## src/rtl/nvme_ucq_pkg.sv

```systemverilog
// ============================================================================
// Module  : nvme_ucq_pkg
// Purpose : Shared types and constants for the microcontroller CQ write path.
// Revision: 1.0 - initial release
// ============================================================================
`default_nettype none

package nvme_ucq_pkg;

    localparam int CQ_ENTRY_BYTES = 16;
    localparam int CQ_PHASE_BIT   = 112;

    typedef enum logic [1:0] {
        ST_IDLE = 2'd0,
        ST_DATA = 2'd1,
        ST_DROP = 2'd2
    } ucq_wr_state_e;

endpackage

`default_nettype wire

```

## src/rtl/nvme_pgen.sv

```systemverilog
// ============================================================================
// Module  : nvme_pgen
// Purpose : Odd parity generator, one parity bit per BITS_PER_PARITY_BIT bits.
// Revision: 1.0 - initial release
// ============================================================================
`default_nettype none

module nvme_pgen #(
    parameter int BITS_PER_PARITY_BIT = 8,
    parameter int WIDTH               = 128
) (
    input  logic [WIDTH-1:0]                     data_i,
    output logic [WIDTH/BITS_PER_PARITY_BIT-1:0] parity_o
);

    genvar gi;
    generate
        for (gi = 0; gi < WIDTH / BITS_PER_PARITY_BIT; gi++) begin : g_par
            assign parity_o[gi] = ~^data_i[gi*BITS_PER_PARITY_BIT +: BITS_PER_PARITY_BIT];
        end
    endgenerate

endmodule

`default_nettype wire

```

## src/rtl/nvme_ucq_wr_dec.sv

```systemverilog
// ============================================================================
// Module  : nvme_ucq_wr_dec
// Purpose : Converts a TLP byte address into a CQ entry index and range flag.
// Revision: 1.0 - initial release
// ============================================================================
`default_nettype none

module nvme_ucq_wr_dec #(
    parameter int NUM_ENTRIES  = 4,
    parameter int CQ_PTR_WIDTH = $clog2(NUM_ENTRIES)
) (
    input  logic [63:0]             base_addr_i,
    input  logic [63:0]             addr_i,
    output logic                    in_range_o,
    output logic [CQ_PTR_WIDTH-1:0] idx_o
);

    import nvme_ucq_pkg::*;

    localparam int c_SHIFT = $clog2(CQ_ENTRY_BYTES);

    logic [63:0]        w_offset;
    logic [63-c_SHIFT:0] w_entry;

    // Modular subtraction: addresses below the base wrap to huge offsets.
    assign w_offset   = addr_i - base_addr_i;
    assign w_entry    = w_offset[63:c_SHIFT];
    assign in_range_o = (w_offset[c_SHIFT-1:0] == '0) &&
                        (w_entry < (64-c_SHIFT)'(NUM_ENTRIES));
    assign idx_o      = w_entry[CQ_PTR_WIDTH-1:0];

endmodule

`default_nettype wire

```

## src/rtl/nvme_ucq_wr.sv

```systemverilog
// ============================================================================
// Module  : nvme_ucq_wr
// Purpose : CQ write ingest: decode, parity, write port, tail/phase tracking.
//           Optional phase-tag check enabled by NVME_UCQ_WR_PHASE_CHECK_EN.
// Revision: 1.0 - initial release
// ============================================================================
`default_nettype none

module nvme_ucq_wr #(
    parameter int NUM_ENTRIES    = 4,
    parameter int CQ_PTR_WIDTH   = $clog2(NUM_ENTRIES),
    parameter int CQ_WRWIDTH     = 128,
    parameter int CQ_PAR_WRWIDTH = 16,
    parameter int CQ_ADDR_WIDTH  = $clog2(NUM_ENTRIES)
) (
    input  logic                                 clk,
    input  logic                                 reset,
    input  logic                                 cq_reset,
    input  logic [63:0]                          cq_base_addr,
    input  logic                                 rxq_valid,
    output logic                                 rxq_ready,
    input  logic                                 rxq_sof,
    input  logic                                 rxq_eof,
    input  logic [63:0]                          rxq_addr,
    input  logic [CQ_WRWIDTH-1:0]                rxq_data,
    output logic                                 cq_wren,
    output logic [CQ_ADDR_WIDTH-1:0]             cq_wraddr,
    output logic [CQ_PAR_WRWIDTH+CQ_WRWIDTH-1:0] cq_wrdata,
    output logic [CQ_PTR_WIDTH-1:0]              cq_wr_tail,
    output logic                                 cq_wr_phase,
    output logic                                 cq_wr_range_err,
    output logic                                 cq_wr_seq_err,
    output logic                                 cq_wr_phase_err,
    output logic [15:0]                          cq_wr_err_count
);

    import nvme_ucq_pkg::*;

    localparam logic [CQ_PTR_WIDTH-1:0] c_LAST_IDX = CQ_PTR_WIDTH'(NUM_ENTRIES - 1);
    localparam logic [CQ_PTR_WIDTH-1:0] c_IDX_ONE  = CQ_PTR_WIDTH'(1);

    ucq_wr_state_e                        state_q, state_d;
    logic [CQ_PTR_WIDTH-1:0]              idx_q, idx_d;
    logic [CQ_PTR_WIDTH-1:0]              tail_q, tail_d;
    logic                                 phase_q, phase_d;
    logic                                 wren_q;
    logic [CQ_ADDR_WIDTH-1:0]             wraddr_q;
    logic [CQ_PAR_WRWIDTH+CQ_WRWIDTH-1:0] wrdata_q;
    logic                                 range_err_q, range_err_d;
    logic                                 seq_err_q;
    logic [15:0]                          err_cnt_q, err_cnt_d;

    logic                      w_accept;
    logic                      w_wr;
    logic [CQ_PTR_WIDTH-1:0]   w_wr_idx;
    logic                      w_dec_in_range;
    logic [CQ_PTR_WIDTH-1:0]   w_dec_idx;
    logic [CQ_PAR_WRWIDTH-1:0] w_parity;
    logic                      w_seq_err;
    logic [1:0]                w_err_inc;
    logic [16:0]               w_cnt_sum;

    assign rxq_ready = !(reset || cq_reset);
    assign w_accept  = rxq_valid && rxq_ready;

    nvme_ucq_wr_dec #(
        .NUM_ENTRIES  (NUM_ENTRIES),
        .CQ_PTR_WIDTH (CQ_PTR_WIDTH)
    ) u_dec (
        .base_addr_i (cq_base_addr),
        .addr_i      (rxq_addr),
        .in_range_o  (w_dec_in_range),
        .idx_o       (w_dec_idx)
    );

    nvme_pgen #(
        .BITS_PER_PARITY_BIT (8),
        .WIDTH               (CQ_WRWIDTH)
    ) u_pgen (
        .data_i   (rxq_data),
        .parity_o (w_parity)
    );

    always_comb begin
        state_d     = state_q;
        idx_d       = idx_q;
        w_wr        = 1'b0;
        w_wr_idx    = idx_q;
        range_err_d = 1'b0;
        if (w_accept) begin
            if (rxq_sof) begin
                // A sof inside an open TLP restarts decoding but is still flagged.
                range_err_d = (state_q != ST_IDLE) || !w_dec_in_range;
                if (w_dec_in_range) begin
                    w_wr     = 1'b1;
                    w_wr_idx = w_dec_idx;
                    idx_d    = w_dec_idx;
                    state_d  = rxq_eof ? ST_IDLE : ST_DATA;
                end else begin
                    state_d  = rxq_eof ? ST_IDLE : ST_DROP;
                end
            end else begin
                case (state_q)
                    ST_DATA: begin
                        if (idx_q == c_LAST_IDX) begin
                            range_err_d = 1'b1;
                            state_d     = rxq_eof ? ST_IDLE : ST_DROP;
                        end else begin
                            w_wr     = 1'b1;
                            w_wr_idx = idx_q + c_IDX_ONE;
                            idx_d    = w_wr_idx;
                            state_d  = rxq_eof ? ST_IDLE : ST_DATA;
                        end
                    end
                    default: state_d = rxq_eof ? ST_IDLE : ST_DROP;
                endcase
            end
        end
    end

    always_comb begin
        tail_d    = tail_q;
        phase_d   = phase_q;
        w_seq_err = 1'b0;
        if (w_wr) begin
            w_seq_err = (w_wr_idx != tail_q);
            tail_d    = w_wr_idx + c_IDX_ONE;
            if (w_wr_idx == c_LAST_IDX) begin
                phase_d = !phase_q;
            end
        end
    end

`ifdef NVME_UCQ_WR_PHASE_CHECK_EN
    logic w_phase_err;
    logic phase_err_q;

    assign w_phase_err     = w_wr && (rxq_data[CQ_PHASE_BIT] != phase_q);
    assign w_err_inc       = 2'(range_err_d) + 2'(w_seq_err) + 2'(w_phase_err);
    assign cq_wr_phase_err = phase_err_q;

    always_ff @(posedge clk) begin
        if (reset || cq_reset) begin
            phase_err_q <= 1'b0;
        end else begin
            phase_err_q <= w_phase_err;
        end
    end
`else
    assign w_err_inc       = 2'(range_err_d) + 2'(w_seq_err);
    assign cq_wr_phase_err = 1'b0;
`endif

    assign w_cnt_sum = {1'b0, err_cnt_q} + {15'd0, w_err_inc};
    assign err_cnt_d = w_cnt_sum[16] ? 16'hFFFF : w_cnt_sum[15:0];

    always_ff @(posedge clk) begin
        if (reset) begin
            state_q     <= ST_IDLE;
            idx_q       <= '0;
            tail_q      <= '0;
            phase_q     <= 1'b1;
            wren_q      <= 1'b0;
            wraddr_q    <= '0;
            wrdata_q    <= '0;
            range_err_q <= 1'b0;
            seq_err_q   <= 1'b0;
            err_cnt_q   <= '0;
        end else if (cq_reset) begin
            // Queue-level reset keeps the error history.
            state_q     <= ST_IDLE;
            idx_q       <= '0;
            tail_q      <= '0;
            phase_q     <= 1'b1;
            wren_q      <= 1'b0;
            range_err_q <= 1'b0;
            seq_err_q   <= 1'b0;
        end else begin
            state_q     <= state_d;
            idx_q       <= idx_d;
            tail_q      <= tail_d;
            phase_q     <= phase_d;
            wren_q      <= w_wr;
            range_err_q <= range_err_d;
            seq_err_q   <= w_seq_err;
            err_cnt_q   <= err_cnt_d;
            if (w_wr) begin
                wraddr_q <= CQ_ADDR_WIDTH'(w_wr_idx);
                wrdata_q <= {w_parity, rxq_data};
            end
        end
    end

    assign cq_wren         = wren_q;
    assign cq_wraddr       = wraddr_q;
    assign cq_wrdata       = wrdata_q;
    assign cq_wr_tail      = tail_q;
    assign cq_wr_phase     = phase_q;
    assign cq_wr_range_err = range_err_q;
    assign cq_wr_seq_err   = seq_err_q;
    assign cq_wr_err_count = err_cnt_q;

endmodule

`default_nettype wire

```

## config.mk

```make
export PLATFORM = ihp-sg13g2
export DESIGN_NAME = nvme_ucq_wr
export DESIGN_NICKNAME = d
export VERILOG_FILES = /design/src/rtl/nvme_ucq_pkg.sv /design/src/rtl/nvme_pgen.sv /design/src/rtl/nvme_ucq_wr_dec.sv /design/src/rtl/nvme_ucq_wr.sv
export SDC_FILE = /design/constraint.sdc
export NUM_CORES = 1
export LEC_CHECK = 0
export BUFFER_PORTS_ARGS = -buffer_cell sg13g2_buf_2
export CORE_UTILIZATION = 45
export CTS_BUF_LIST = sg13g2_buf_8
export CTS_CLUSTER_DIAMETER = 60
export DETAILED_ROUTE_END_ITERATION = 16
export PLACE_DENSITY_LB_ADDON = 0.2
export REMOVE_ABC_BUFFERS = 1
export SLEW_MARGIN = 10
export SYNTH_ARGS = -nofsm -noshare
export SYNTH_HDL_FRONTEND = slang
export SYNTH_HIERARCHICAL = 1
export SYNTH_SLANG_ARGS = --single-unit
```

## constraint.sdc

```tcl
create_clock -name clk -period 9.95 [get_ports clk]
set_input_delay 1.4925 -clock clk [delete_from_list [all_inputs] [get_ports clk]]
set_output_delay 1.4925 -clock clk [all_outputs]
set_load 0.005 [all_outputs]
```

==> metrics.txt, run 1 <==
CTS Sinks 172; row cnt 60; Die Wd about 270 um; cell count of the worst hold path 2; worst hold start cq_wrdata[67]; CTS buffer count 49; Clock Skew 0.0109 ns; Setup WS pre-CTS 3.03 ns; Power per Cell Area slightly below 60 mW/mm2; initial drt markers 860; Mapped Area around 0.024 mm2; R2R depth 15; initial antenna violation count 0; CP Launch Type input pin; Fin. Hold Viols 0; Root Driver buf_8; buffers added on ports 430; Reg power frac 51.8%; Die Height 267 um; wl on Metal2 34.2 mm; Post-CTS Setup Repair Bufs 0; RSZ-0062 raised after global routing false; max-fanout violation count 1; #FFs+latches synth 172; via count 14505; Netlist cell types 39; clock share of power 32.6%; Crit Path Max Fanout 8; reg-to-reg critical path endpoint cq_wrdata[112]; dpl hpwl 55.2 mm; WS Path Type input pin to flop; Fin Hold WS ~0.30 ns; Final Cycle Share 67.0%; Filler cells 3074; Layout Nets 2750; initial core utilization about 46%; Post-Layout Cell Count 2498; Remaining DRCs 0; reg2reg setup slack 7.11 ns; cell area after layout 0.0304 mm2; Critical Path RT 10.12 ns; most frequent cells in the layout buf_2 (430), nand2_1 (387), a21oi_1 (249), dfrbpq_1 (172), tiehi (172); routed len/inst about 26 um; H-tree Lvls 5; CTS max path bufs 3; Taps Inserted 0; Max IR drop VDD 0.00244 V; Slew Viols, Final 0; dpl cell area 0.0291 mm2; Yosys Warn Count 5; Via density 5.81; crit path launch rxq_addr[0]; post-synthesis sequential area ratio 34.8%; Final ANT Viol Nets 0; Core Region 0.0525 mm2; Syn-to-layout area delta 25.4%; final setup vio count 0; Metal3 WL post-DR about 28 mm; layout cell share with drive strength beyond 1 19.9%; fin util 57.9%; largest net degree at the start of global routing 17; Post-synth top flop dfrbpq_1; Die ar. 0.0713 mm2; Max-Cap Viols 0; Net Switching slightly below 400 uW; Mapped Cells 1853; IO Pins 432; Detailed Route WL ~65 mm; R2R Path Start state_q[1]; Logic pwr share 15.5%; drt first pass iters 5; highest cell delay on the worst timing path 0.39 ns; global-route wire length before repair 98.7 mm; routed length on Metal4 2.67 mm; aggregate global-route resource usage 11.6%; violated checks max-fanout violations; dpl cells around 2400; smallest setup slack after layout 3.29 ns; Pint 1420 uW; max_slew headroom 79.5%; CTS tree done; syn_area_per_cell 13.1 um2; # resized after CTS 0; run status finished, violations left; Hold WC Path Type flop to flop; Switching Share 21.3%; min Tclk post-route approximately 6.7 ns; number of global-route vias before repair around 15000; final global-route overflow total 0; Crit path top cell by count buf_1; most common cell after layout, fill and taps aside buf_2; Antenna diodes 0; CTS clk-pin slew, worst paths 0.03 ns; # hold bufs at CTS 0; crit end category flop; critical path arrival a little under 7 ns; clock latency on the worst-skew pair ~0.30 ns; final RePlAce weighted congestion between 0.6 and 0.7; LEAKAGE between 1.5 and 2 uW; Fmax 0.150 GHz; Slew @ Worst Pin 0.515 ns; CP endpoint cq_wrdata[112]; slowest CP cell a221oi_1
## logic make-up after synthesis
logic type / after synthesis / synth area share [%]
AND/OR/NAND/NOR: 874 / 30.5
AO/OA/AOI/OAI: 441 / 17.8
XOR/XNOR: 181 / 10.9
flip-flops: 172 / 34.8
buffers and inverters: 169 / 4.91
multiplexers: 14 / 1.05
other: 2 / 0.0600
## layer usage
layer | vias up | part of all wire [%] | global-route usage [%]
Metal4 | 2 | 4.1 | 0.420
Metal1 | 7495 | - | -
Metal2 | 6611 | 53 | 28.9
Metal3 | 397 | 43 | 18.0
Metal5 | - | 0.014 | 0
## power groups by stage
| stage | combinational, uW | sequential, uW | clock (uW) |
|---|---|---|---|
| floorplan | 173 | 945 | 0 |
| global placement | 271 | 946 | 0 |
| detailed placement | 275 | 946 | 0 |
| CTS | 276 | 937 | 596 |
| global route | 309 | 936 | 628 |
| finish | 280 | 937 | 590 |
## worst min path at each step
| stage | end | slack (ns) |
|---|---|---|
| floorplan | cq_wraddr[1] | 0.28 |
| global placement | cq_wrdata[66] | 0.29 |
| detailed placement | cq_wrdata[41] | 0.29 |
| CTS | cq_wrdata[67] | 0.30 |
| global route | cq_wrdata[60] | 0.31 |
| finish | cq_wrdata[67] | 0.30 |
## sequential cells by signal (all words and copies together) (netlist names), 2 cells and up
signal	count
cq_wrdata	144
state_q	2
cq_wraddr	2
idx_q	2
cq_wr_tail	2
cq_wr_err_count	16
## worst max-delay path: cells and delay by family
kind	cells	cell delay, ns
buffers and inverters	11	1.76
AND/OR/NAND/NOR	8	1.27
multiplexers	1	0.15
AO/OA/AOI/OAI	11	2.15
## final cells by class
type	count	area, um2	area share, %
Sequential cell	172	8430	27.7
Tie cell	173	1260	4.13
Timing Repair Buffer	510	4480	14.8
Clock buffer	49	1160	3.81
Clock inverter	12	65.3	0.215
Multi-Input combinational cell	1510	14600	48.0
Inverter	72	405	1.33
## synth_stat cells, types with 15 or more instances
library cell,count,area [um2]
nand2_1,387,2810
a21oi_1,249,2260
dfrbpq_1,172,8430
xnor2_1,146,2120
o21ai_1,111,1010
nor2_1,93,675
buf_1,79,573
nand2b_1,76,689
nor2b_1,76,689
inv_1,69,376
nand3_1,51,463
nor3_1,43,390
xor2_1,35,508
and2_1,33,299
a221oi_1,29,421
a21o_1,26,330
a22oi_1,25,271
nand4_1,25,272
nor4_1,19,207
or2_1,17,154
and3_1,15,191
## metrics by stage
stage | setup TNS, ns | power [uW]
finish | 0 | 1810
floorplan | -0.969 | 1120
global placement | 0 | 1220
global route | 0 | 1870
detailed placement | 0 | 1220
CTS | 0 | 1810
Power figures use the tool's default switching activity.
==> run 2: changes to the inputs <==
Clock period 9.95 ns to 6 ns, I/O delays scaled along.
==> metrics.txt, run 2 (synthesis gave the netlist of run 1 again) <==
Core Region 0.0525 mm2; most common cell after layout, fill and taps aside buf_2; Final Cycle Share 88.8%; max reg flops roughly 140; Remaining DRCs 0; Layout Nets 2752; largest net degree at the start of global routing 17; number of global-route vias before repair 14565; violated checks max-fanout violations; max_slew headroom 82.7%; Fin. Hold Viols 0; # hold bufs at CTS 0; most frequent cells in the layout buf_2 (430), nand2_1 (387), a21oi_1 (249), dfrbpq_1 (172), tiehi (172); critical path arrival 5.50 ns; H-tree Lvls 5; drt first pass iters 6; Power per Cell Area 98.6 mW/mm2; Final ANT Viol Nets 0; via count 14586; buffers added on ports 430; RSZ-0062 raised after global routing false; final global-route overflow total 0; CTS Sinks 172; Setup WS pre-CTS slightly above 0.4 ns; WS Path Type input pin to flop; Post-Layout Cell Count 2500; # resized after CTS 0; IO Pins approximately 430; Filler cells 3055; final setup vio count 0; Syn-to-layout area delta 25.5%; Root Driver buf_8; Die Height around 270 um; LEAKAGE 1.51 uW; routed length on Metal4 between 3 and 4 mm; dpl cell area 0.0292 mm2; Post-CTS Setup Repair Bufs 0; Fmax 0.188 GHz; initial core utilization between 40 and 50%; CTS tree done; Die Wd around 270 um; Max IR drop VDD 0.00295 V; row cnt 60; Slew Viols, Final 0; CTS clk-pin slew, worst paths roughly 0.03 ns; Crit Path Max Fanout 8; initial drt markers about 1000; initial antenna violation count 0; layout cell share with drive strength beyond 1 19.8%; Hold WC Path Type flop to flop; routed len/inst 26.1 um; CP Launch Type input pin; Critical Path RT 6.18 ns; Metal3 WL post-DR 28.5 mm; Taps Inserted 0; Detailed Route WL 65.3 mm; final RePlAce weighted congestion 0.600; Sum Neg Setup Slack 0 ns; Slew @ Worst Pin 0.433 ns; run status finished, violations left; aggregate global-route resource usage 11.6%; smallest setup slack after layout 0.674 ns; global-route wire length before repair 98.8 mm; Via density just under 6; dpl cells 2439; CTS max path bufs 3; dpl hpwl 55.4 mm; max-fanout violation count 1; CTS buffer count 49; clock latency on the worst-skew pair between 0.3 and 0.4 ns; wl on Metal2 33.5 mm; crit end category flop; Max-Cap Viols 0; cell area after layout 0.0304 mm2; fin util just under 60%; Clock Skew 0.0129 ns; Antenna diodes 0; Die ar. 0.0713 mm2; min Tclk post-route 5.33 ns
[run 2: cell types whose count changed in the layout (fill, tap and decap cells not counted)]
| cell | before | now |
|---|---|---|
| buf_1 | 80 | 82 |
[run 2: layout make-up]
cell class                 count  area (um2)  share of cell area (%)
clock buffer                  49        1160                    3.80
inverter                      72         405                    1.33
clock inverter                12        65.3                   0.215
timing repair buffer         512        4500                    14.8
sequential                   172        8430                    27.7
multi-input combinational   1510       14600                    48.0
tie                          173        1260                    4.13
[run 2: worst max-delay path, stage by stage]
cell and delay [ns]:
buf_2 0.07, nand2b_1 0.10, a221oi_1 0.18, nor3_1 0.10, a221oi_1 0.39, o21ai_1 0.26
a21oi_2 0.14, a221oi_1 0.18, a221oi_1 0.24, nand2_2 0.12, a21o_1 0.14, o21ai_1 0.25
o21ai_1 0.17, mux2_1 0.16, or4_1 0.22, nor4_2 0.22, nand2_2 0.14, o21ai_1 0.13
nand3_1 0.16, buf_1 0.17, buf_1 0.17, buf_1 0.18, buf_1 0.14, buf_1 0.12
buf_1 0.15, buf_1 0.17, nand2_1 0.07, a21oi_1 0.06
[run 2: path summary, 6_finish.rpt]
| kind | startpoint | to | slack, ns | cells past startpoint |
|---|---|---|---|---|
| max | rxq_addr[0] | cq_wrdata[22] | 0.67 | 28 |
| max reg2reg | idx_q[0] | cq_wrdata[22] | 3.86 | 12 |
| min reg2reg | cq_wrdata[65] | cq_wrdata[65] | 0.30 | 2 |
| min | cq_wrdata[65] | cq_wrdata[65] | 0.30 | 2 |
[run 2: per-layer routing]
metal   vias up  part of all wire, %  track usage, %
Metal5        -               0.0061               0
Metal4        2                  5.0           0.570
Metal3      411                   44            18.1
Metal2     6670                   51            29.1
Metal1     7503                    -               -
[run 2: through the flow]
step                      hold slack (ns)  total power (uW)
after global placement              0.286              2020
after floorplan                     0.279              1850
after detailed placement            0.290              2020
final                               0.295              3000
after global routing                0.306              3100
after CTS                           0.298              3000
[run 2: where the power goes]
group / switching [uW] / internal (uW)
clock network: 371 / 604
logic: 266 / 200
registers: 0.796 / 1550
total: 638 / 2360
==> run 3: changes to the inputs <==
Clock period 6 ns to 6.4 ns, I/O delays scaled along.
==> metrics.txt, run 3 (synthesis gave the netlist of run 1 again) <==
run status finished, violations left; violated checks max-fanout violations; Antenna diodes 0; max reg flops 144; Fin. Hold Viols 0; cell count of the worst hold path 2; Syn-to-layout area delta 25.5%; Pint 2210 uW; Hold WC Path Type flop to flop; # resized after CTS 0; Detailed Route WL 66.0 mm; reg2reg setup slack 4.26 ns; Die Wd 267 um; max_slew headroom about 83%; Via density 5.89; Final ANT Viol Nets 0; Crit Path Max Fanout 8; reg-to-reg critical path endpoint cq_wrdata[97]; dpl cell area roughly 0.029 mm2; initial core utilization 46.1%; largest net degree at the start of global routing 17; Slew Viols, Final 0; Die Height 267 um; via count 14743; H-tree Lvls 5; CTS buffer count 49; Remaining DRCs 0; IO Pins 432; most frequent cells in the layout buf_2 (430), nand2_1 (387), a21oi_1 (249), dfrbpq_1 (172), tiehi (172); global-route wire length before repair 99.8 mm; Root Driver buf_8; R2R Path Start idx_q[0]; Slew @ Worst Pin 0.436 ns; Net Switching 603 uW; number of global-route vias before repair 14667; Worst Hold Path EP cq_wrdata[68]; Clock Skew 0.0126 ns; max-fanout violation count 1; WS Path Type input pin to flop; # hold bufs at CTS 0; worst hold start cq_wrdata[68]; Reg power frac 51.8%; fin util 57.9%; Max-Cap Viols 0; final setup vio count 0; dpl hpwl ~56 mm; clock latency on the worst-skew pair 0.31 ns; CTS max path bufs 3; Logic pwr share 15.6%; Setup WS pre-CTS 0.722 ns; row cnt 60; final RePlAce weighted congestion 0.601; clock share of power 32.6%; drt first pass iters 5; routed len/inst roughly 26 um; Final Cycle Share 84.4%; Critical Path RT 6.57 ns; CP Launch Type input pin; initial antenna violation count 0; buffers added on ports 430; RSZ-0062 raised after global routing false; initial drt markers 1061; smallest setup slack after layout 0.998 ns; aggregate global-route resource usage 11.8%; critical path arrival 5.57 ns; Switching Share 21.4%; crit end category flop; Core Region 0.0525 mm2; R2R depth 12; final global-route overflow total 0; CTS tree done; cell area after layout ~0.030 mm2; Die ar. approximately 0.071 mm2; Layout Nets between 2000 and 3000; CTS clk-pin slew, worst paths roughly 0.03 ns; layout cell share with drive strength beyond 1 about a fifth; LEAKAGE around 1.5 uW; Post-CTS Setup Repair Bufs 0; Taps Inserted 0; Max IR drop VDD 0.00448 V; Power per Cell Area 92.6 mW/mm2; most common cell after layout, fill and taps aside buf_2; CTS Sinks roughly 170; min Tclk post-route 5.40 ns; Fmax 0.185 GHz
run 3: layout make-up:
type                    instances  area (um2)
multi-input cells            1510       14600
inverters                      72         405
tie cells                     173        1260
clock buffers                  49        1160
repair buffers                513        4500
fillers                      3045       22100
flip-flops and latches        172        8430
clock inverters                12        65.3
run 3: power groups by stage:
stage	clock network (uW)	logic, uW	registers [uW]
after CTS	926	432	1460
after global routing	972	482	1460
after global placement	0	424	1470
after detailed placement	0	430	1470
final	918	440	1460
after floorplan	0	268	1470
run 3: worst max path at each step:
stage           startpoint                  end  slack (ns)  cells after the start
2_1_floorplan  rxq_addr[2]  cq_wr_err_count[11]       -3.18                     24
3_3_place_gp   rxq_addr[0]         cq_wrdata[6]        0.92                     28
3_5_place_dp   rxq_addr[0]         cq_wrdata[5]        0.72                     28
4_1_cts        rxq_addr[0]         cq_wrdata[5]        1.03                     28
5_1_grt        rxq_addr[0]       cq_wrdata[111]        0.47                     28
6_report       rxq_addr[0]         cq_wrdata[5]         1.0                     28
run 3: through the flow:
step | total power (uW) | hold WS [ns] | cells | TNS, ns
global placement | 1890 | 0.284 | 2440 | 0
floorplan | 1740 | 0.279 | 1927 | -415.30
CTS | 2810 | 0.296 | 2501 | 0
global route | 2910 | 0.309 | 2501 | 0
detailed placement | 1900 | 0.288 | 2440 | 0
finish | 2810 | 0.296 | 2501 | 0
run 3: routing by layer:
metal,vias up,routed length (um),track usage (%)
Metal2,6715,34000,29.4
Metal4,0,3640,0.834
Metal1,7507,-,-
Metal5,-,0,0
Metal3,521,28400,18.1
run 3: critical path, cell delays in order:
cell and delay [ns]:
buf_2 0.07, nand2b_1 0.11, a221oi_1 0.20, nor3_1 0.11
a221oi_1 0.39, o21ai_1 0.32, or4_1 0.25, o21ai_1 0.05
nand4_1 0.14, nor4_1 0.19, and4_1 0.18, nand4_1 0.10
nor4_1 0.16, nand4_1 0.17, or4_1 0.25, nor4_2 0.22
nand2_2 0.15, o21ai_1 0.13, nand3_1 0.12, buf_1 0.16
inv_2 0.08, buf_1 0.20, buf_1 0.20, buf_1 0.18
buf_1 0.18, buf_1 0.16, nand2_1 0.08, a21oi_1 0.07
